The PDK used here is ASAP7 with modified .lib files: the timing, capacitance and power values were changed, while the .lef, .gds and wire RC files are unchanged. All results below are for the modified .lib, and differ from what the original PDK gives.

[config.mk]
export PLATFORM = asap7
export DESIGN_NAME = tetris_move_scheduler_flat
export DESIGN_NICKNAME = d
export VERILOG_FILES = /design/src/rtl/tetris_move_scheduler_if.sv /design/src/rtl/tetris_move_scheduler.sv /design/src/flat_wrapper.sv
export SDC_FILE = /design/constraint.sdc
export NUM_CORES = 1
export LEC_CHECK = 0
export BUFFER_PORTS_ARGS = -buffer_cell BUFx3_ASAP7_75t_R
export CORE_ASPECT_RATIO = 0.8
export CORE_MARGIN = 1.2
export CORE_UTILIZATION = 40
export CORNER = WC
export DETAILED_ROUTE_END_ITERATION = 12
export GPL_TIMING_DRIVEN = 0
export PLACE_DENSITY = 0.64
export SYNTH_ARGS = -nofsm -noshare
export SYNTH_HDL_FRONTEND = slang
export SYNTH_SLANG_ARGS = --single-unit
export WC_NLDM_LIB_FILES = /design/modified/asap7sc7p5t_AO_RVT_SS_nldm_211120.lib /design/modified/asap7sc7p5t_INVBUF_RVT_SS_nldm_220122.lib /design/modified/asap7sc7p5t_OA_RVT_SS_nldm_211120.lib /design/modified/asap7sc7p5t_SIMPLE_RVT_SS_nldm_211120.lib /design/modified/asap7sc7p5t_SEQ_RVT_SS_nldm_220123.lib
[constraint.sdc]
# times in ps, capacitances in fF
create_clock -name clk -period 520 [get_ports clk]
set_clock_uncertainty 10 [all_clocks]
set_input_delay 78 -clock clk [delete_from_list [all_inputs] [get_ports clk]]
set_output_delay 78 -clock clk [all_outputs]
set_load 2 [all_outputs]
[src/rtl/tetris_move_scheduler_if.sv]
// tetris_move_scheduler_if
//   Command stream between the move scheduler and the Tetris game engine.
//   One command is transferred on each clock edge where cmd_valid and
//   cmd_ready are both high.
//
//   cmd_valid  scheduler -> engine   command available
//   cmd        scheduler -> engine   1=LEFT 2=RIGHT 3=ROTATE 4=SOFT_DROP 5=GRAVITY, 0 idle
//   cmd_ready  engine -> scheduler   engine accepts the command
//
//   master: the scheduler side; slave: the engine side.
interface tetris_move_scheduler_if;
    logic       cmd_valid;
    logic       cmd_ready;
    logic [2:0] cmd;

    modport master (output cmd_valid, output cmd, input cmd_ready);
    modport slave  (input cmd_valid, input cmd, output cmd_ready);
endinterface

[src/rtl/tetris_move_scheduler.sv]
// tetris_move_scheduler
//   Sits between the PS/2 keyboard decoder and the game engine. Latches the
//   decoder's one-cycle action pulses, generates level-dependent gravity
//   ticks and arbitrates everything into a single valid/ready command stream
//   (priority ROTATE > LEFT > RIGHT > SOFT_DROP > GRAVITY).
//
//   Ports:
//     clk         system clock
//     rst_n       synchronous reset, active-low
//     game_run    1 = scheduling active, 0 = flush and hold
//     level       current game level (0..15), shortens the gravity period
//     move_left, move_right, move_down, rotate   one-cycle decoder pulses
//     cmd_if      master side of the command stream (cmd_valid, cmd, cmd_ready)
//     busy        any request pending or a command on offer
//
//   Optional feature, macro MOVE_QUEUE_EN:
//     defined   - LEFT/RIGHT requests are 2-bit saturating counts (up to 3
//                 queued presses, one consumed per accepted command)
//     undefined - LEFT/RIGHT are single flags, repeat presses merge
module tetris_move_scheduler #(
    parameter int unsigned GRAVITY_BASE = 50_000_000,
    parameter int unsigned GRAVITY_STEP = 4_000_000,
    parameter int unsigned GRAVITY_MIN  = 5_000_000,
    parameter int unsigned TW           = 32
) (
    input  logic                           clk,
    input  logic                           rst_n,
    input  logic                           game_run,
    input  logic [3:0]                     level,
    input  logic                           move_left,
    input  logic                           move_right,
    input  logic                           move_down,
    input  logic                           rotate,
    tetris_move_scheduler_if.master        cmd_if,
    output logic                           busy
);

`ifdef MOVE_QUEUE_EN
    localparam int unsigned QW = 2;
`else
    localparam int unsigned QW = 1;
`endif
    localparam int unsigned PW = TW + 4;
    localparam logic [QW-1:0] Q_MAX = '1;

    localparam logic [2:0] CMD_NONE  = 3'd0;
    localparam logic [2:0] CMD_LEFT  = 3'd1;
    localparam logic [2:0] CMD_RIGHT = 3'd2;
    localparam logic [2:0] CMD_ROT   = 3'd3;
    localparam logic [2:0] CMD_DOWN  = 3'd4;
    localparam logic [2:0] CMD_GRAV  = 3'd5;

    typedef enum logic {IDLE, ISSUE} state_t;

    state_t          state;
    logic [QW-1:0]   cnt_l;
    logic [QW-1:0]   cnt_r;
    logic            flag_rot;
    logic            flag_dn;
    logic            flag_grv;
    logic [TW-1:0]   grav_cnt;
    logic            cmd_valid_q;
    logic [2:0]      cmd_q;

    logic [PW-1:0]   prod;
    logic [PW-1:0]   diff;
    logic [PW-1:0]   period;
    logic            grav_fire;
    logic [2:0]      sel;
    logic            any_flag;
    logic            accept;
    logic            accept_l;
    logic            accept_r;
    logic            accept_rot;
    logic            accept_dn;
    logic            accept_grv;
    logic            left_only;
    logic            right_only;

    assign cmd_if.cmd_valid = cmd_valid_q;
    assign cmd_if.cmd       = cmd_q;

    // Gravity period, clamped to GRAVITY_MIN when the level product exceeds
    // the base (underflow) or leaves too short a period. The >= compare lets a
    // mid-count level increase fire on the very next cycle.
    always_comb begin
        prod   = PW'(level) * PW'(GRAVITY_STEP);
        diff   = PW'(GRAVITY_BASE) - prod;
        period = diff;
        if ((prod > PW'(GRAVITY_BASE)) || (diff < PW'(GRAVITY_MIN)))
            period = PW'(GRAVITY_MIN);
        grav_fire = ({4'b0000, grav_cnt} >= (period - PW'(1)));
    end

    // Fixed-priority pick of the next request to offer.
    always_comb begin
        sel = CMD_NONE;
        if (flag_rot)
            sel = CMD_ROT;
        else if (cnt_l != '0)
            sel = CMD_LEFT;
        else if (cnt_r != '0)
            sel = CMD_RIGHT;
        else if (flag_dn)
            sel = CMD_DOWN;
        else if (flag_grv)
            sel = CMD_GRAV;
    end

    assign any_flag   = flag_rot | (cnt_l != '0) | (cnt_r != '0) | flag_dn | flag_grv;
    assign busy       = any_flag | cmd_valid_q;

    assign accept     = (state == ISSUE) && cmd_if.cmd_ready;
    assign accept_l   = accept && (cmd_q == CMD_LEFT);
    assign accept_r   = accept && (cmd_q == CMD_RIGHT);
    assign accept_rot = accept && (cmd_q == CMD_ROT);
    assign accept_dn  = accept && (cmd_q == CMD_DOWN);
    assign accept_grv = accept && (cmd_q == CMD_GRAV);

    // Simultaneous left+right presses cancel each other out.
    assign left_only  = move_left & ~move_right;
    assign right_only = move_right & ~move_left;

    // Reset and game_run=0 have the same effect: everything is flushed and
    // the FSM goes idle, even in the middle of a handshake.
    // Direction counts: the opposite direction zeroes the count, a press
    // increments (saturating), an accept decrements; press+accept on the same
    // edge leaves the count as is. The != 0 guards cover a request that was
    // cancelled by the opposite direction while already on offer.
    always_ff @(posedge clk) begin
        if (!rst_n || !game_run) begin
            state       <= IDLE;
            cnt_l       <= '0;
            cnt_r       <= '0;
            flag_rot    <= 1'b0;
            flag_dn     <= 1'b0;
            flag_grv    <= 1'b0;
            grav_cnt    <= '0;
            cmd_valid_q <= 1'b0;
            cmd_q       <= CMD_NONE;
        end else begin
            if (accept_dn) begin
                grav_cnt <= '0;
                flag_grv <= 1'b0;
            end else if (grav_fire) begin
                grav_cnt <= '0;
                flag_grv <= 1'b1;
            end else begin
                grav_cnt <= grav_cnt + TW'(1);
                if (accept_grv)
                    flag_grv <= 1'b0;
            end

            if (rotate)
                flag_rot <= 1'b1;
            else if (accept_rot)
                flag_rot <= 1'b0;

            if (move_down)
                flag_dn <= 1'b1;
            else if (accept_dn)
                flag_dn <= 1'b0;

            if (right_only)
                cnt_l <= '0;
            else if (left_only) begin
                if (!(accept_l && (cnt_l != '0)) && (cnt_l != Q_MAX))
                    cnt_l <= cnt_l + QW'(1);
            end else if (accept_l && (cnt_l != '0))
                cnt_l <= cnt_l - QW'(1);

            if (left_only)
                cnt_r <= '0;
            else if (right_only) begin
                if (!(accept_r && (cnt_r != '0)) && (cnt_r != Q_MAX))
                    cnt_r <= cnt_r + QW'(1);
            end else if (accept_r && (cnt_r != '0))
                cnt_r <= cnt_r - QW'(1);

            case (state)
                IDLE: begin
                    if (any_flag) begin
                        cmd_q       <= sel;
                        cmd_valid_q <= 1'b1;
                        state       <= ISSUE;
                    end
                end
                ISSUE: begin
                    if (cmd_if.cmd_ready) begin
                        cmd_q       <= CMD_NONE;
                        cmd_valid_q <= 1'b0;
                        state       <= IDLE;
                    end
                end
                default: state <= IDLE;
            endcase
        end
    end

endmodule
[src/flat_wrapper.sv]
// flat-port wrapper written by rule: the top's interface ports become plain ports
module tetris_move_scheduler_flat 
#(
    parameter int unsigned GRAVITY_BASE = 50_000_000,
    parameter int unsigned GRAVITY_STEP = 4_000_000,
    parameter int unsigned GRAVITY_MIN  = 5_000_000,
    parameter int unsigned TW           = 32
)
  (clk, rst_n, game_run, level, move_left, move_right, move_down, rotate, busy, cmd_if_cmd_valid, cmd_if_cmd, cmd_if_cmd_ready);
  tetris_move_scheduler_if cmd_if_i ();
  input  logic clk;
  input  logic rst_n;
  input  logic game_run;
  input  logic [3:0] level;
  input  logic move_left;
  input  logic move_right;
  input  logic move_down;
  input  logic rotate;
  output logic busy;
  output wire logic [$bits(cmd_if_i.cmd_valid)-1:0] cmd_if_cmd_valid;
  output wire logic [$bits(cmd_if_i.cmd)-1:0] cmd_if_cmd;
  input wire logic [$bits(cmd_if_i.cmd_ready)-1:0] cmd_if_cmd_ready;
  assign cmd_if_cmd_valid = cmd_if_i.cmd_valid;
  assign cmd_if_cmd = cmd_if_i.cmd;
  assign cmd_if_i.cmd_ready = cmd_if_cmd_ready;
  tetris_move_scheduler #(.GRAVITY_BASE(GRAVITY_BASE), .GRAVITY_STEP(GRAVITY_STEP), .GRAVITY_MIN(GRAVITY_MIN), .TW(TW)) u_core (.clk(clk), .rst_n(rst_n), .game_run(game_run), .level(level), .move_left(move_left), .move_right(move_right), .move_down(move_down), .rotate(rotate), .cmd_if(cmd_if_i), .busy(busy));
endmodule
[asap7_excerpts/config.mk]
# Excerpt of asap7/config.mk
# The design's config.mk overrides what is set with ?=.
export DONT_USE_CELLS          = *x1p*_ASAP7* *xp*_ASAP7*
export DONT_USE_CELLS          += SDF* ICG*
export IO_PLACER_H             ?= M4
export IO_PLACER_V             ?= M5
export PLACE_DENSITY ?= 0.60
export MIN_ROUTING_LAYER       ?= M2
export MIN_CLK_ROUTING_LAYER   ?= M4
export MAX_ROUTING_LAYER       ?= M7
[asap7_excerpts/tech.lef]
# Excerpt of asap7/lef/asap7_tech_1x_201209.lef
LAYER M1
  TYPE ROUTING ;
  DIRECTION VERTICAL ;
  PITCH 0.036 ;
  WIDTH 0.018 ;
END M1
LAYER M2
  TYPE ROUTING ;
  DIRECTION HORIZONTAL ;
  WIDTH 0.018 ;
  PITCH 0.045 0.036 ;
END M2
LAYER M3
  TYPE ROUTING ;
  DIRECTION VERTICAL ;
  PITCH 0.036 ;
  WIDTH 0.018 ;
END M3
LAYER M4
  TYPE ROUTING ;
  DIRECTION HORIZONTAL ;
  PITCH 0.048 ;
  WIDTH 0.024 ;
END M4
LAYER M5
  TYPE ROUTING ;
  DIRECTION VERTICAL ;
  PITCH 0.048 ;
  WIDTH 0.024 ;
END M5
LAYER M6
  TYPE ROUTING ;
  DIRECTION HORIZONTAL ;
  PITCH 0.064 ;
  WIDTH 0.032 ;
END M6
LAYER M7
  TYPE ROUTING ;
  DIRECTION VERTICAL ;
  PITCH 0.064 ;
  WIDTH 0.032 ;
  TYPE ROUTING ;
  DIRECTION VERTICAL ;
END M7
# Excerpt of asap7/lef/asap7sc7p5t_28_R_1x_220121a.lef
SITE asap7sc7p5t
  CLASS CORE ;
  SIZE 0.054 BY 0.270 ;
END asap7sc7p5t
[asap7_excerpts/setRC.tcl]
# Excerpt of asap7/setRC.tcl
# Resistance in kohm and capacitance in fF, per um of wire. Final timing uses extracted values instead.
set_layer_rc -layer M2 -resistance 4.62311E-02 -capacitance 1.84542E-01
set_layer_rc -layer M3 -resistance 3.63251E-02 -capacitance 1.53955E-01
set_layer_rc -layer M4 -resistance 2.03083E-02 -capacitance 1.89434E-01
set_layer_rc -layer M5 -resistance 1.93005E-02 -capacitance 1.71593E-01
set_layer_rc -layer M6 -resistance 1.18619E-02 -capacitance 1.76146E-01
set_layer_rc -layer M7 -resistance 1.25311E-02 -capacitance 1.47030E-01
set_wire_rc -signal -resistance 3.23151E-02 -capacitance 1.73323E-01
set_wire_rc -clock -resistance 5.13971E-02 -capacitance 1.44549E-01
[asap7_excerpts/modified/cells.lib]
/* modified .lib (not the original values) */
/* Excerpt of the modified library that the flow read. Cells: for some kinds of gate, the type with
   the most instances after synthesis (run 1). It also covers part of the worst setup path after
   synthesis (run 1). Some of that path's arcs have their delay table, with only the index points
   near the path's slews and loads. Further tables are examples, with their first few index points
   only. All files have the units and conditions of the first. Other cells, attributes and tables
   are omitted. */
/* /design/modified/asap7sc7p5t_AO_RVT_SS_nldm_211120.lib (modified) */
library (asap7sc7p5t_AO_RVT_SS_nldm_211120) {
  delay_model : table_lookup;
  capacitive_load_unit (1,ff);
  leakage_power_unit : "1pW";
  time_unit : "1ps";
  voltage_unit : "1V";
  nom_voltage : 0.63;
  lu_table_template (delay_template_7x7_x1) {
    variable_1 : input_net_transition;
    variable_2 : total_output_net_capacitance;
  }
  cell (AO21x1_ASAP7_75t_R) {
    area : 0.08748;
    leakage_power () {
      value : 1324.32;
    }
    pin (Y) {
      direction : output;
      function : "(A1 * A2) + (B)";
      timing () {
        related_pin : "A1";
        timing_sense : positive_unate;
        timing_type : combinational;
        cell_rise (delay_template_7x7_x1) {
          index_1 ("5, 10, 20");
          index_2 ("0.72, 1.44");
          values ( \
            "12.5105, 15.1727", \
            "13.1507, 15.8144", \
            "14.3889, 17.0353" \
          );
        }
      }
    }
    pin (A1) {
      direction : input;
      capacitance : 0.483636;
    }
    pin (A2) {
      direction : input;
      capacitance : 0.496557;
    }
    pin (B) {
      direction : input;
      capacitance : 0.497393;
    }
  }
}
/* /design/modified/asap7sc7p5t_INVBUF_RVT_SS_nldm_220122.lib (modified) */
library (asap7sc7p5t_INVBUF_RVT_SS_nldm_211120) {
  lu_table_template (delay_template_7x7_x1) {
    variable_1 : input_net_transition;
    variable_2 : total_output_net_capacitance;
  }
  cell (BUFx2_ASAP7_75t_R) {
    area : 0.0729;
    leakage_power () {
      value : 1942.48;
    }
    pin (Y) {
      direction : output;
      function : "A";
    }
    pin (A) {
      direction : input;
      capacitance : 0.521695;
    }
  }
  cell (BUFx3_ASAP7_75t_R) {
    area : 0.08748;
    pin (Y) {
      direction : output;
      function : "A";
      timing () {
        related_pin : "A";
        timing_sense : positive_unate;
        timing_type : combinational;
        cell_fall (delay_template_7x7_x1) {
          index_1 ("5, 10");
          index_2 ("2.88, 5.76");
          values ( \
            "23.1142, 27.7583", \
            "24.4512, 29.0762" \
          );
        }
      }
    }
    pin (A) {
      direction : input;
      capacitance : 0.605338;
    }
  }
  cell (INVx1_ASAP7_75t_R) {
    area : 0.04374;
    leakage_power () {
      value : 615.227;
    }
    pin (Y) {
      direction : output;
      function : "!A";
      timing () {
        related_pin : "A";
        timing_sense : negative_unate;
        timing_type : combinational;
        cell_rise (delay_template_7x7_x1) {
          index_1 ("5, 10, 20");
          index_2 ("0.72, 1.44, 2.88");
          values ( \
            "5.56418, 8.18905, 13.3721", \
            "6.55508, 9.19806, 14.387", \
            "8.5176, 11.2161, 16.4167" \
          );
        }
      }
    }
    pin (A) {
      direction : input;
      capacitance : 0.688732;
    }
  }
}
/* /design/modified/asap7sc7p5t_OA_RVT_SS_nldm_211120.lib (modified) */
library (asap7sc7p5t_OA_RVT_SS_nldm_211120) {
  lu_table_template (delay_template_7x7_x1) {
    variable_1 : input_net_transition;
    variable_2 : total_output_net_capacitance;
  }
  power_lut_template (power_template_7x7_x1) {
    variable_1 : input_transition_time;
    variable_2 : total_output_net_capacitance;
  }
  cell (OA211x2_ASAP7_75t_R) {
    area : 0.11664;
    pin (Y) {
      direction : output;
      function : "(A1 * B * C) + (A2 * B * C)";
      timing () {
        related_pin : "A1";
        timing_sense : positive_unate;
        timing_type : combinational;
        cell_fall (delay_template_7x7_x1) {
          index_1 ("10, 20, 40");
          index_2 ("1.44, 2.88");
          values ( \
            "49.4653, 55.5085", \
            "51.7038, 57.7405", \
            "56.3172, 62.3586" \
          );
        }
      }
    }
    pin (A1) {
      direction : input;
      capacitance : 0.380115;
    }
    pin (A2) {
      direction : input;
      capacitance : 0.404379;
    }
    pin (B) {
      direction : input;
      capacitance : 0.306551;
    }
    pin (C) {
      direction : input;
      capacitance : 0.315131;
    }
  }
  cell (OA21x2_ASAP7_75t_R) {
    area : 0.10206;
    leakage_power () {
      value : 2171.24;
    }
    pin (Y) {
      direction : output;
      function : "(A1 * B) + (A2 * B)";
      internal_power () {
        related_pin : "B";
        when : "(!A1 * A2)";
        rise_power (power_template_7x7_x1) {
          index_1 ("5, 10, 20");
          index_2 ("1.44, 2.88");
          values ( \
            "0.17895, 0.186811", \
            "0.176446, 0.184031", \
            "0.172218, 0.179085" \
          );
        }
      }
    }
    pin (A1) {
      direction : input;
      capacitance : 0.430924;
    }
    pin (A2) {
      direction : input;
      capacitance : 0.456056;
    }
    pin (B) {
      direction : input;
      capacitance : 0.446551;
    }
  }
}
/* /design/modified/asap7sc7p5t_SIMPLE_RVT_SS_nldm_211120.lib (modified) */
library (asap7sc7p5t_SIMPLE_RVT_SS_nldm_211120) {
  lu_table_template (delay_template_7x7_x1) {
    variable_1 : input_net_transition;
    variable_2 : total_output_net_capacitance;
  }
  power_lut_template (power_template_7x7_x1) {
    variable_1 : input_transition_time;
    variable_2 : total_output_net_capacitance;
  }
  cell (AND2x2_ASAP7_75t_R) {
    area : 0.08748;
    pin (Y) {
      direction : output;
      function : "(A * B)";
      timing () {
        related_pin : "B";
        timing_sense : positive_unate;
        timing_type : combinational;
        cell_fall (delay_template_7x7_x1) {
          index_1 ("10, 20, 40");
          index_2 ("2.88, 5.76, 11.52");
          values ( \
            "31.7013, 38.945, 52.1563", \
            "34.9526, 42.2128, 55.4278", \
            "41.4273, 48.6052, 61.7414" \
          );
        }
      }
    }
    pin (A) {
      direction : input;
      capacitance : 0.478821;
    }
    pin (B) {
      direction : input;
      capacitance : 0.524715;
    }
  }
  cell (AND3x1_ASAP7_75t_R) {
    area : 0.08748;
    leakage_power () {
      value : 1417.33;
    }
    pin (Y) {
      direction : output;
      function : "(A * B * C)";
    }
    pin (A) {
      direction : input;
      capacitance : 0.587075;
    }
    pin (B) {
      direction : input;
      capacitance : 0.546912;
    }
    pin (C) {
      direction : input;
      capacitance : 0.546067;
    }
  }
  cell (MAJx2_ASAP7_75t_R) {
    area : 0.13122;
    leakage_power () {
      value : 1479.86;
    }
    pin (Y) {
      direction : output;
      function : "(A * B) + (A * C) + (B * C)";
      timing () {
        related_pin : "A";
        timing_sense : positive_unate;
        timing_type : combinational;
        cell_rise (delay_template_7x7_x1) {
          index_1 ("5, 10, 20");
          index_2 ("1.44, 2.88, 5.76");
          values ( \
            "24.4167, 28.9516, 36.8048", \
            "25.5913, 30.1135, 37.9762", \
            "28.053, 32.5654, 40.4131" \
          );
        }
      }
    }
    pin (A) {
      direction : input;
      capacitance : 0.483616;
    }
    pin (B) {
      direction : input;
      capacitance : 0.91022;
    }
    pin (C) {
      direction : input;
      capacitance : 0.76788;
    }
  }
  cell (NAND2x1_ASAP7_75t_R) {
    area : 0.08748;
    leakage_power () {
      value : 724.129;
    }
    pin (Y) {
      direction : output;
      function : "(!A) + (!B)";
      timing () {
        related_pin : "A";
        timing_sense : negative_unate;
        timing_type : combinational;
        cell_rise (delay_template_7x7_x1) {
          index_1 ("5, 10, 20");
          index_2 ("0.72, 1.44, 2.88");
          values ( \
            "9.66157, 12.7251, 18.7231", \
            "10.7228, 13.8127, 19.8356", \
            "13.0062, 16.0773, 22.1004" \
          );
        }
      }
      internal_power () {
        related_pin : "B";
        rise_power (power_template_7x7_x1) {
          index_1 ("5, 10");
          index_2 ("0.72, 1.44");
          values ( \
            "0.207478, 0.213967", \
            "0.198957, 0.207082" \
          );
        }
      }
    }
    pin (A) {
      direction : input;
      capacitance : 0.906401;
    }
    pin (B) {
      direction : input;
      capacitance : 0.905955;
    }
  }
  cell (NOR2x1_ASAP7_75t_R) {
    area : 0.08748;
    leakage_power () {
      value : 703.316;
    }
    pin (Y) {
      direction : output;
      function : "(!A * !B)";
      timing () {
        related_pin : "A";
        timing_sense : negative_unate;
        timing_type : combinational;
        cell_rise (delay_template_7x7_x1) {
          index_1 ("5, 10, 20");
          index_2 ("0.72, 1.44, 2.88");
          values ( \
            "11.2952, 15.0618, 22.5127", \
            "12.6172, 16.4117, 23.8933", \
            "14.9058, 18.7287, 26.2557" \
          );
        }
      }
    }
    pin (A) {
      direction : input;
      capacitance : 0.996617;
    }
    pin (B) {
      direction : input;
      capacitance : 1.01299;
    }
  }
  cell (OR3x1_ASAP7_75t_R) {
    area : 0.08748;
    leakage_power () {
      value : 648.94;
    }
    pin (Y) {
      direction : output;
      function : "(A) + (B) + (C)";
    }
    pin (A) {
      direction : input;
      capacitance : 0.593113;
    }
    pin (B) {
      direction : input;
      capacitance : 0.551775;
    }
    pin (C) {
      direction : input;
      capacitance : 0.552338;
    }
  }
  cell (OR4x1_ASAP7_75t_R) {
    area : 0.10206;
    pin (Y) {
      direction : output;
      function : "(A) + (B) + (C) + (D)";
      timing () {
        related_pin : "D";
        timing_sense : positive_unate;
        timing_type : combinational;
        cell_fall (delay_template_7x7_x1) {
          index_1 ("10, 20, 40");
          index_2 ("0.72, 1.44, 2.88");
          values ( \
            "53.2773, 59.0822, 68.3726", \
            "54.9286, 60.7411, 70.0286", \
            "57.8605, 63.6797, 72.96" \
          );
        }
      }
    }
    pin (A) {
      direction : input;
      capacitance : 0.598307;
    }
    pin (B) {
      direction : input;
      capacitance : 0.55067;
    }
    pin (C) {
      direction : input;
      capacitance : 0.546321;
    }
    pin (D) {
      direction : input;
      capacitance : 0.566942;
    }
  }
  cell (TIELOx1_ASAP7_75t_R) {
    area : 0.04374;
    leakage_power () {
      value : 1.87695;
    }
    pin (L) {
      direction : output;
      function : "0";
    }
  }
  cell (XNOR2x2_ASAP7_75t_R) {
    area : 0.16038;
    leakage_power () {
      value : 2099.17;
    }
    pin (Y) {
      direction : output;
      function : "(A * B) + (!A * !B)";
      timing () {
        related_pin : "A";
        timing_sense : positive_unate;
        timing_type : combinational;
        when : "B";
        cell_rise (delay_template_7x7_x1) {
          index_1 ("5, 10, 20");
          index_2 ("1.44, 2.88, 5.76");
          values ( \
            "16.7575, 19.8501, 25.1935", \
            "17.4529, 20.5466, 25.8906", \
            "18.8236, 21.9116, 27.2573" \
          );
        }
      }
    }
    pin (A) {
      direction : input;
      capacitance : 0.884147;
    }
    pin (B) {
      direction : input;
      capacitance : 0.841615;
    }
  }
}
/* /design/modified/asap7sc7p5t_SEQ_RVT_SS_nldm_220123.lib (modified) */
library (asap7sc7p5t_SEQ_RVT_SS_nldm_220123) {
  lu_table_template (delay_template_7x7) {
    variable_1 : input_net_transition;
    variable_2 : total_output_net_capacitance;
  }
  power_lut_template (passive_power_template_7x1) {
    variable_1 : input_transition_time;
  }
  cell (DFFHQNx1_ASAP7_75t_R) {
    area : 0.2916;
    leakage_power () {
      value : 2738.97;
    }
    pin (QN) {
      direction : output;
      function : "IQN";
      timing () {
        related_pin : "CLK";
        timing_sense : non_unate;
        timing_type : rising_edge;
        cell_rise (delay_template_7x7) {
          index_1 ("5, 10, 20");
          index_2 ("0.72, 1.44");
          values ( \
            "48.2255, 53.5743", \
            "49.4903, 54.8355", \
            "52.0665, 57.4083" \
          );
        }
      }
    }
    pin (CLK) {
      direction : input;
      capacitance : 0.410907;
      internal_power () {
        when : "(!D * !QN)";
        fall_power (passive_power_template_7x1) {
          index_1 ("5, 10, 20");
          values ( \
            "0.744648, 0.741178, 0.734418" \
          );
        }
      }
    }
    pin (D) {
      direction : input;
      capacitance : 0.482748;
    }
    ff (IQN,IQNN) {
      clocked_on : "CLK";
      next_state : "!D";
    }
  }
}
The following results are with the modified .lib, not the original.
# [Cells and area after synthesis (run 1), for the excerpt's cell types]
[synth_cells_by_type] cell="DFFHQNx1" count=42 total_area_um2=12.247
[synth_cells_by_type] cell="OA21x2" count=30 total_area_um2=3.062
[synth_cells_by_type] cell="OA211x2" count=29 total_area_um2=3.383
[synth_cells_by_type] cell="BUFx2" count=29 total_area_um2=2.114
[synth_cells_by_type] cell="INVx1" count=27 total_area_um2=1.181
[synth_cells_by_type] cell="NAND2x1" count=25 total_area_um2=2.187
[synth_cells_by_type] cell="AO21x1" count=23 total_area_um2=2.012
[synth_cells_by_type] cell="OR3x1" count=18 total_area_um2=1.575
[synth_cells_by_type] cell="AND3x1" count=16 total_area_um2=1.400
[synth_cells_by_type] cell="OR4x1" count=10 total_area_um2=1.021
[synth_cells_by_type] cell="XNOR2x2" count=9 total_area_um2=1.443
[synth_cells_by_type] cell="NOR2x1" count=8 total_area_um2=0.700
[synth_cells_by_type] cell="AND2x2" count=7 total_area_um2=0.612
[synth_cells_by_type] cell="MAJx2" count=4 total_area_um2=0.525
[synth_cells_by_type] cell="BUFx3" count=2 total_area_um2=0.175
[synth_cells_by_type] cell="TIELOx1" count=1 total_area_um2=0.044
[synth_cells_by_type] cell="other types (18)" count=82 total_area_um2=10.483
[synth_cells_by_type] cell="total" count=362 total_area_um2=44.163

# [Slew, load and delay along the worst setup path after synthesis (run 1)]
# Ideal clock, no wire load.
[synth_path_start] path_kind="input -> register" port_arrival_ps=78.0
[synth_arcs] cell="BUFx3" arc="A -> Y" edges="fall -> fall" input_slew_ps=0.0 load_fF=4.77 cell_delay_ps=24.8
[synth_arcs] cell="AND2x2" arc="B -> Y" edges="fall -> fall" input_slew_ps=19.1 load_fF=3.10 cell_delay_ps=35.2
[synth_arcs] cell="OR4x1" arc="D -> Y" edges="fall -> fall" input_slew_ps=21.3 load_fF=0.31 cell_delay_ps=51.8
[synth_arcs] cell="OA211x2" arc="C -> Y" edges="fall -> fall" input_slew_ps=16.6 load_fF=0.90 cell_delay_ps=56.2
[synth_arcs] cell="OR4x1" arc="A -> Y" edges="fall -> fall" input_slew_ps=21.5 load_fF=0.57 cell_delay_ps=47.3
[synth_arcs] cell="OR4x1" arc="D -> Y" edges="fall -> fall" input_slew_ps=19.1 load_fF=0.86 cell_delay_ps=55.9
[synth_arcs] cell="OA211x2" arc="A2 -> Y" edges="fall -> fall" input_slew_ps=22.0 load_fF=1.15 cell_delay_ps=51.3
[synth_arcs] cell="BUFx6f" arc="A -> Y" edges="fall -> fall" input_slew_ps=22.8 load_fF=3.95 cell_delay_ps=25.4
[synth_arcs] cell="BUFx6f" arc="A -> Y" edges="fall -> fall" input_slew_ps=11.6 load_fF=3.80 cell_delay_ps=22.1
[synth_arcs] cell="OA211x2" arc="A1 -> Y" edges="fall -> fall" input_slew_ps=11.3 load_fF=1.15 cell_delay_ps=48.5
[synth_arcs] cell="BUFx6f" arc="A -> Y" edges="fall -> fall" input_slew_ps=22.8 load_fF=0.48 cell_delay_ps=22.1
[synth_path_end] t_arrival_ps=518.7 t_required_ps=504.7 slack_ps=-14.0

The following results are with the modified .lib, not the original.
==> impl_results.md, run 1 <==
* Class of the worst hold path: primary input to register
* WL M4 at ~83 um
* Initial Util at about 41%
* Commonest cells post-synth: 42 x DFFHQNx1, 30 x OA21x2, 29 x BUFx2, 29 x OA211x2, 27 x INVx1
* Yosys warnings at 1
* Pre-antenna DRT Iters at 4
* CP cell instances: BUFx6f > BUFx2 > OR4x1 > OA211x2 > OR4x1 > OR4x1 > OA211x2 > BUFx6f > BUFx12f > OA211x2 > BUFx6f
* Max clock buf depth at 2
* Fin crit share at between 90% and 100%
* Tmin final at between 500 and 600 ps
* Vias in the first global route at roughly 3.0k
* Num rows at 34
* Die Footprint at 167 um^2
* Core ar. at around 110 um^2
* DR vias at between 3k and 4k
* Max-slew violations at 0
* Largest stage delay, worst path at slightly below 60 ps
* Largest cells by area after synthesis: DFFHQNx1 28%, OA211x2 7.7%, OA21x2 6.9%, NAND2x1 5.0%, BUFx2 4.8%
* Post-route design area at just under 50 um^2
* Cell taking the most area after synthesis: DFFHQNx1
* Hold Violations, Final at 0
* Final Util at a little under half
* Post-Syn Instances at around 360
* Drc violations at 0
* DR vias/cell at around 7.4
* Total internal power at approximately 0.00016 W
* Syn Area/Cell at about 0.12 um^2
* RePlAce Congestion at 0.558
* WL M3 at ~390 um
* CP startpoint kind: register
* Async SR Flop Fraction at 0%
* Root buf cell: BUFx4
* Share of the synthesized area in the top cell type at 27.7%
* Final WS setup at around 12 ps
* Final net count at roughly 400
* Sink Count at 42
* Crit Path Class: register to register
* Worst-Skew Late Latency at 66 ps
* Count leader, synth: DFFHQNx1
* Status: finished, final reports clean
* Post-route non-filler standard cell count at about 460
* TritonCTS clock tree: done
* Kind of cell adding the most delay to the critical path: compound AO/OA/AOI/OAI gates
* Leak at between 500 and 600 nW
* Sw Pwr at around 0.000036 W
* Sequential share of power at 63.7%
* Highest Clock Rate at between 1.5 and 2 GHz
* Post-synthesis sequential area ratio at 27.7%
* Unique masters post-synth at 34
* WP buf/inv at 5
* Die width at approximately 14 um
* VDD IR max at 0.00146 V
* Tot Pwr at ~0.0002 W
* Sw Share at 17.8%
* M2 WL at between 300 and 400 um
* Synth Flop Type: DFFHQNx1
* Max_cap viols at 0
* Cell Pwr Density at between 4000 and 5000 nW/um^2
* Total GRT Usage at under 10%
* Final HPWL DP at approximately 660 um
* DR iter-0 viols at 105
* I/O Buffers at 10
* Gr ovfl total at 0
* Slowest CP cell: OA211x2
* Clock share of power at 19.6%
* Post-Syn Area at around 44 um^2
* Inst Count DP at roughly 450
* Top Ports at 17
* WL per Instance at between 1.5 and 2 um
* Combinational Power Share at 16.6%
* First-pass GRT wire length at approximately 1400 um
* Yosys reg bits at 42
* Share of cells above drive strength 1 at approximately 43%
* Number of CTS-inserted buffers at 5
* Final setup vio count at 0
* Die H at 11.8 um
* RSZ-0062 raised after global routing: true
* Place WS at -24.1 ps
* Uppermost layer routed: M5
* Number of nets with antenna violations after routing at 0
* Slew HR at between 70% and 80%
* Largest net degree at the start of global routing at 12
* # diodes at 0
* Required time of the critical path at roughly 570 ps
* Area delta synth->final at 10.9%
* Crit path DAT at between 500 and 600 ps
* H-Tree Depth at 2
* Final wirelength at roughly 900 um
* DP Area at roughly 48 um^2
* Setup crit end kind: register
* Clk pin slew, worst setup/hold paths at between 20 and 30 ps
* Slew @ Worst Pin at 67.7 ps
* Critical path fanouts, max at 10
==> layout by cell type, fill, tap and decap left out, types with 7 or more instances in the layout <==
cell	n
BUFx6f	13
XNOR2x2	9
DFFHQNx1	42
AO21x1	23
OR2x2	11
INVx1	27
AND4x1	10
OA21x2	30
AND3x1	16
OR4x1	10
OA211x2	29
BUFx2	35
NOR2x1	8
BUFx3	10
NAND2x1	25
OR3x1	18
XOR2x2	7
AO32x1	7
OAI21x1	9
==> cell type report <==
| type | instances | area (um^2) |
|---|---|---|
| Fill cell | 529 | 58.1 |
| Multi-Input combinational cell | 247 | 26.4 |
| Sequential cell | 42 | 12.2 |
| Buffer | 45 | 4.99 |
| Tap cell | 68 | 1.98 |
| Timing Repair Buffer | 15 | 1.24 |
| Inverter | 27 | 1.18 |
| Clock buffer | 7 | 0.656 |
| Tie cell | 6 | 0.262 |
==> power groups by stage <==
stage | combinational (W) | sequential (W) | clock (W)
3_3_place_gp | 0.0000329 | 0.000132 | 0
3_5_place_dp | 0.0000330 | 0.000132 | 0
4_1_cts | 0.0000330 | 0.000127 | 0.0000402
2_1_floorplan | 0.0000286 | 0.000132 | 0
5_1_grt | 0.0000345 | 0.000127 | 0.0000420
6_report | 0.0000332 | 0.000127 | 0.0000393
==> worst paths after layout <==
check / start / endpoint / slack (ps) / cells past startpoint
max: u_core.grav_cnt[17]$_SDFF_PP0_ / u_core.grav_cnt[22]$_SDFF_PP0_ / 12 / 11
min: rotate / u_core.flag_rot$_SDFFE_PP0P_ / 37 / 3
max reg2reg: u_core.grav_cnt[17]$_SDFF_PP0_ / u_core.grav_cnt[22]$_SDFF_PP0_ / 12 / 11
min reg2reg: u_core.cmd_if.cmd[0]$_SDFFE_PP0P_ / u_core.flag_grv$_SDFFE_PP0P_ / 64 / 3
==> worst min-delay path, cell delays in order <==
cell and delay, ps:
BUFx3 17, AO21x1 13, AND3x1 19
==> metal layers <==
metal	track usage [%]	vias to the layer above
M1	-	1333
M2	16.7	1842
M3	12.1	177
M4	1.82	21
M5	1.11	0
M6	0	0
M7	0	-
==> sequential cells by signal (all words and copies together) (netlist names) <==
name and flops:
u_core.flag_grv 1, u_core.grav_cnt 32, u_core.cmd_if.cmd_valid 1, u_core.cnt_r 1, u_core.state 1, u_core.flag_dn 1
u_core.cnt_l 1, u_core.cmd_if.cmd 3, u_core.flag_rot 1
==> cell families (layout without fill, tap and decap cells) <==
logic type	after synthesis	in the layout	share of synthesized area [%]
flops	42	42	27.7
buf+inv	72	94	12.5
xor+xnor	16	16	5.81
simple gates	113	113	23.9
other cells	1	6	0.0990
fa+ha+maj	4	4	1.19
compound gates	114	114	28.8
==> through the flow <==
step	hold WS, ps	setup TNS (ps)
3_3_place_gp	64.2	-309
6_report	36.6	0
5_1_grt	34.6	-0.155
2_1_floorplan	57.3	0
3_5_place_dp	64.1	-296
4_1_cts	35.2	0
==> what timing repair did <==
action,CTS,global route
hold buffers,0,0
endpoints found under the setup margin,10,10
cloned,0,0
setup buffers,2,3
gates resized for setup,2,1
pin swaps,2,6
Note: power is estimated with default switching activity, not from simulation.
==> inputs of run 2 (changes only) <==
- ABC_AREA: not set -> 1
The following results are with the modified .lib, not the original.
==> run 2 against run 1 <==
Register-to-register slack better by 170 ps; largest cell class unchanged; combinational power up 3%; sequential power about the same; critical path depth down 6; core utilization down 0.17 points; synthesized cell count up 9.4%; cell count up 7.7%; clock power up 13%; global-route usage down 1.2 points; sequential share of layout area down 1.8 points.
==> impl_results.md, run 2 <==
* Top Ports at 17 (unchanged)
* Number of nets with antenna violations after routing at 0 (unchanged)
* M4 layer usage reported by global route at 1.25% (-0.58 points)
* Clk pin slew, worst setup/hold paths at 32 ps (+5 ps)
* DR vias/cell at 5.99 (-19%)
* Area delta synth->final at 8.55%
* Die width at 14.7 um (+4.1%)
* First-pass GRT wire length at 1260 um (-11%)
* Post-synthesis sequential area ratio at 25.2% (-2.5 points)
* Post-CTS setup buffer count at 0 (-2)
* Largest cells by area after synthesis: DFFHQNx1 25%, NAND3x1 12%, AOI21x1 9.8%, XOR2x2 7.9%, INVx1 7.8%
* Gr ovfl total at 0 (unchanged)
* Final wirelength at 729 um (-17%)
* Slew @ Worst Pin at 122 ps (+54.5 ps)
* Vias in the first global route at 2,838 (-5.3%)
* Cell Pwr Density at 3900 nW/um^2 (-4.6%)
* Final HPWL DP at 591 um (-11%)
* Sequential cell area at 12.2 um^2 (unchanged)
* Worst-Skew Late Latency at 67 ps (about the same)
* Unique masters post-synth at 36 (+5.9%)
* Post-Syn Instances at 396 (+9.4%)
* Largest net degree at the start of global routing at 16 (+4)
* Reg2Reg Depth at 8 (-3)
* Root buf cell: BUFx4
* RSZ-0062 raised after global routing: false
* Max reg flops at 32 (unchanged)
* Share of cells above drive strength 1 at 24.2% (-19 points)
* DR vias at 2,949 (-13%)
* Post-Syn Area at 48.6 um^2 (+10%)
* Commonest non-fill, non-tap cell in the layout: INVx1
* WL per Instance at 1.48 um (-23%)
* Pre-antenna DRT Iters at 2 (-2)
* Count leader, synth: INVx1
* Synth Flop Type: DFFHQNx1
* Most flop-heavy register: u_core.grav_cnt
* Max-slew violations at 0 (unchanged)
* Tot Pwr at 0.000206 W (+2.8%)
* Syn Area/Cell at 0.123 um^2 (+0.65%)
* CP startpoint kind: register
* Share of the synthesized area in the top cell type at 25.2% (-2.5 points)
* Slew HR at 61.8% (-17 points)
* Yosys warnings at 1 (unchanged)
* Class of the worst hold path: primary input to register
* Grt M2 use at 13.6% (-3.1 points)
* Num rows at 35 (+2.9%)
* Final net count at 433 (+8.0%)
* Most frequent cells in the layout: 87 x INVx1, 42 x DFFHQNx1, 41 x AOI21x1
* Critical path fanouts, max at 4 (-6)
* Cell taking the most area after synthesis: DFFHQNx1
* # diodes at 0 (unchanged)
* Crit Path Class: register to output pin
* Leak at 496 nW (-16%)
* Final setup vio count at 0 (unchanged)
* Required time of the critical path at 432 ps (-139 ps)
* Number of gates resized after CTS at 0 (-2)
* VDD IR max at 0.00124 V (-15%)
* Yosys reg bits at 42 (unchanged)
* Total GRT Usage at 5.34% (-1.2 points)
* I/O Buffers at 13 (+3)
* Highest Clock Rate at 2.91 GHz (+48%)
* Hold Violations, Final at 0 (unchanged)
* Final Util at 45.6% (-0.17 points)
* Max_cap viols at 0 (unchanged)
* Core ar. at 116 um^2 (+8.2%)
* Hold Path Depth at 3 (unchanged)
* GRT busiest layer: M2
* Fin crit share at 66.1% (-32 points)
* Sink Count at 42 (unchanged)
* Tmin final at 344 ps (-165 ps)
* Number of CTS-inserted buffers at 5 (unchanged)
* RePlAce Congestion at 0.530 (-5.1%)
* Async SR Flop Fraction at 0% (unchanged)
* Fillers at 577 (+9.1%)
* Worst r2r src: u_core.state$_SDFF_PP0_
* Post-CTS Hold Fix Bufs at 0 (unchanged)
* Max clock buf depth at 2 (unchanged)
* Grt M3 use at 9.66% (-2.4 points)
* Drc violations at 0 (unchanged)
* H-Tree Depth at 2 (unchanged)
* TritonCTS clock tree: done
* Die Footprint at 181 um^2 (+8.2%)
* DR iter-0 viols at 47 (-55%)
* Commonest cells post-synth: 87 x INVx1, 42 x DFFHQNx1, 41 x AOI21x1
* Status: finished, final reports clean
* Setup crit end kind: output pin
* Hold Startpoint: move_down
* Setup TNS at 0 ps (unchanged)
* Die H at 12.3 um (+3.9%)
* Initial Util at 42.0% (+0.73 points)
* Worst Setup SP: u_core.flag_rot$_SDFFE_PP0P_
* Crit path DAT at 256 ps (-304 ps)
* Multi-input gate area at 29.6 um^2 (+12%)
## run 2: cell types whose count changed after synthesis, sizes merged, moves of 18 or more
cell,change
INV,+73
AOI21,+39
NAND3,+39
BUF,-31
OA21,-27
OA211,-27
NOR2,+25
XOR2,+18
## run 2: worst paths after layout
check | to | slack [ps]
worst min register to register | u_core.flag_dn$_SDFFE_PP0P_ | 49
worst max register to register | u_core.grav_cnt[15]$_SDFF_PP0_ | 184
worst max-delay path | busy | 176
worst min-delay path | u_core.flag_dn$_SDFFE_PP0P_ | 13
## run 2: per-layer routing
layer  up-vias  part of all wire (%)  wire [um]
M7           -                     0          0
M4          14                   4.7         34
M6           0                     0          0
M5           0                   2.5         18
M2        1579                    48        353
M1        1268                     -          -
M3          88                    44        322
## run 2: stage by stage
stage / hold slack (ps) / std cells / worst slack, ps / instance area (um^2)
after floorplan: 47.3 / 401 / 179 / 48.8
after global placement: 48.8 / 484 / 142 / 52.0
after detailed placement: 49.3 / 484 / 141 / 52.0
after CTS: 12.0 / 492 / 175 / 52.8
after global routing: 9.86 / 492 / 167 / 52.8
final: 13.3 / 492 / 176 / 52.8
## run 2: power breakdown
group          switching [W]  internal [W]
sequential       0.000000976      0.000126
clock              0.0000261     0.0000184
combinational      0.0000175     0.0000164
total              0.0000446      0.000161
## run 2: layout make-up
cell class,instances,area share (%)
multi-input cells,239,56.0
clock inverters,3,0.470
plain buffers,14,4.06
inverters,100,8.76
well taps,70,3.87
tie cells,6,0.497
flip-flops and latches,42,23.2
repair buffers,13,2.15
clock buffers,5,0.967
## run 2: cell families after synthesis
| logic type | count (synthesis) | share of synthesized area (%) |
|---|---|---|
| simple gates | 134 | 32.4 |
| buf+inv | 114 | 13.9 |
| compound gates | 76 | 18.9 |
| flops | 42 | 25.2 |
| xor+xnor | 27 | 8.94 |
| fa+ha+maj | 2 | 0.540 |
| other cells | 1 | 0.0900 |
## run 2: worst max-delay path: stages (launching register included)
cell      delay [ps]
DFFHQNx1          69
INVx1             12
OR3x1             44
NOR2x1            27
NAND2x1           11
BUFx3             24
==> inputs of run 3 (changes only) <==
- PLACE_DENSITY: 0.64 -> 0.62
- clock period: 520 -> 320 ps (I/O delays scaled with it)
The following results are with the modified .lib, not the original.
==> run 3 against run 2 <==
Wire length rose by 2.7%; first-iteration DRC count fell by 11%; cell area rose by 2.8%; total power rose by 63%; sequential cell count did not move; non-clock buffer count rose by 17; sequential share of layout area fell by 0.62 points; global-route usage barely moved; via count rose by 1.7%; largest power group unchanged; highest routed layer unchanged.
==> impl_results.md, run 3 (same netlist as run 2, synthesis figures left out) <==
* Status: finished, final reports clean
* Number of nets with antenna violations after routing at 0 (unchanged)
* Clock share of power at 21.5% (-0.2 points)
* Class of the worst hold path: primary input to register
* Required time of the critical path at 262 ps (-170 ps)
* Share of cells above drive strength 1 at 27.3% (+3.2 points)
* Cell Pwr Density at 6190 nW/um^2 (+59%)
* Core ar. at 116 um^2 (unchanged)
* Inst Count DP at 484 (unchanged)
* Reg-to-reg slack, setup at 16 ps (-168 ps)
* Slew @ Worst Pin at 84.1 ps (-38.1 ps)
* Final Hold Slack at 4.21 ps (-9.06 ps)
* Worst R2R End: u_core.grav_cnt[9]$_SDFF_PP0_
* Highest Clock Rate at 3.25 GHz
* Max clock buf depth at 2 (unchanged)
* RePlAce Congestion at 0.528 (-0.45%)
* Max-slew violations at 0 (unchanged)
* Total internal power at 0.000262 W (+64%)
* Final WS setup at 12.5 ps (-164 ps)
* Most flop-heavy register: u_core.grav_cnt
* Hold Violations, Final at 0 (unchanged)
* I/O Buffers at 13 (unchanged)
* Slowest CP cell: DFFHQNx1
* Setup TNS at 0 ps (unchanged)
* Largest stage delay, worst path at 67 ps (-2 ps)
* RSZ-0062 raised after global routing: true
* Root buf cell: BUFx4
* Sw Share at 21.7% (about the same)
* Pre-antenna DRT Iters at 2 (unchanged)
* Final HPWL DP at 588 um (-0.41%)
* Worst r2r src: u_core.grav_cnt[2]$_SDFF_PP0_
* Most frequent cells in the layout: 87 x INVx1, 42 x DFFHQNx1, 41 x AOI21x1
* Vias in the first global route at 2,881 (+1.5%)
* Slew HR at 73.7% (+12 points)
* Largest net degree at the start of global routing at 16 (unchanged)
* Combinational Power Share at 17.2% (+0.5 points)
* Gr ovfl total at 0 (unchanged)
* Die H at 12.3 um (unchanged)
* WL M4 at 37 um (+8.8%)
* Number of CTS-inserted buffers at 5 (unchanged)
* Sw Pwr at 0.0000728 W (+63%)
* First-pass GRT wire length at 1270 um (+0.87%)
* DR vias/cell at 5.89 (-1.7%)
* Hold Path Depth at 4 (+1)
* Top Ports at 17 (unchanged)
* Clk pin slew, worst setup/hold paths at 32 ps (about the same)
* Tmin final at ~310 ps
* Post-route non-filler standard cell count at 509 (+3.5%)
* Fillers at 615 (+6.6%)
* Final wirelength at 749 um (+2.7%)
* Crit Path Class: register to output pin
* Leak at 532 nW (+7.4%)
* Hold EP: u_core.flag_dn$_SDFFE_PP0P_
* WL M3 at 338 um (+5.0%)
* Num rows at 35 (unchanged)
* Die width at 14.7 um (unchanged)
* Critical path fanouts, max at 4 (unchanged)
* Initial Util at 42.0% (unchanged)
* Place WS at -31.4 ps (-172 ps)
* H-Tree Depth at 2 (unchanged)
* Die Footprint at 181 um^2 (unchanged)
* Reg2Reg Depth at 15 (+7)
* M2 WL at 354 um (+0.28%)
* Crit path DAT at 250 ps (-6 ps)
* TritonCTS clock tree: done
* CP startpoint kind: register
* Hold Startpoint: move_down
* Max reg flops at 32 (unchanged)
* Final net count at 450 (+3.9%)
* Worst-Skew Late Latency at 67 ps (about the same)
* CP cell instances: INVx1 > OR3x1 > NOR2x1 > NAND2x1 > BUFx3
* # diodes at 0 (unchanged)
* WL per Instance at 1.47 um (-0.69%)
* VDD IR max at 0.00190 V (+54%)
* Setup crit end kind: output pin
* Total GRT Usage at 5.35% (+0.015 points)
* Area delta synth->final at 11.5%
* DR iter-0 viols at 42 (-11%)
* Final setup vio count at 0 (unchanged)
* DR vias at 2,999 (+1.7%)
* Fin crit share at between 90% and 100%
* Drc violations at 0 (unchanged)
* Sequential share of power at 61.3% (-0.4 points)
* Commonest non-fill, non-tap cell in the layout: INVx1
* Sink Count at 42 (unchanged)
* Max_cap viols at 0 (unchanged)
## run 3: cell types whose count changed in the layout (fill, tap and decap cells not counted), sizes merged
cell / change
BUF: +17
## run 3: final cells by class
class	count	area (um^2)	area share [%]
sequential	42	12.2	22.6
buffer	14	2.23	4.11
clock buffer	5	0.510	0.941
tap	70	2.04	3.76
multi-input combinational	239	29.6	54.6
clock inverter	3	0.248	0.457
timing repair buffer	30	2.45	4.52
tie	6	0.262	0.484
inverter	100	4.62	8.52
## run 3: worst max-delay path, delay by kind of cell, from the launching register on
family	cells	cell delay, ps
AND/OR/NAND/NOR	3	79
flip-flops	1	67
buffers and inverters	2	36
## run 3: metrics by stage
stage	utilization, %	instance area (um^2)	power [W]
after floorplan	-	48.8	0.000261
after global placement	44.9	52.0	0.000269
after detailed placement	44.9	52.0	0.000269
after CTS	46.3	53.6	0.000337
after global routing	46.8	54.2	0.000344
final	46.8	54.2	0.000336
## run 3: routing by layer
metal / up-vias / part of all wire [%] / GRT usage [%]
M7: - / 0 / 0
M6: 0 / 0 / 0
M5: 0 / 2.3 / 1.54
M4: 16 / 4.9 / 1.02
M3: 83 / 45 / 9.74
M2: 1599 / 47 / 13.8
M1: 1301 / - / -
## run 3: what timing repair did
action	in CTS	in global routing
cloned	0	0
hold buffers	5	0
pin swaps	1	4
resized for setup	1	5
hold endpoints to repair	3	0
setup buffers	5	7
setup endpoints to repair	16	28
## run 3: how the worst max path moves through the flow
stage	startpoint	endpoint	cells past startpoint
after global routing	u_core.grav_cnt[2]$_SDFF_PP0_	u_core.grav_cnt[8]$_SDFF_PP0_	15
after CTS	u_core.state$_SDFF_PP0_	u_core.flag_grv$_SDFFE_PP0P_	8
after global placement	level[0]	u_core.grav_cnt[9]$_SDFF_PP0_	16
after detailed placement	level[0]	u_core.grav_cnt[9]$_SDFF_PP0_	16
final	u_core.flag_rot$_SDFFE_PP0P_	busy	5
after floorplan	u_core.grav_cnt[0]$_SDFF_PP0_	u_core.grav_cnt[20]$_SDFF_PP0_	10
## run 3: power groups by stage
stage / sequential, W / combinational [W] / clock, W
2_1_floorplan: 0.000213 / 0.0000482 / 0
6_report: 0.000206 / 0.0000577 / 0.0000721
3_3_place_gp: 0.000214 / 0.0000555 / 0
4_1_cts: 0.000206 / 0.0000568 / 0.0000739
3_5_place_dp: 0.000213 / 0.0000558 / 0
5_1_grt: 0.000206 / 0.0000606 / 0.0000776
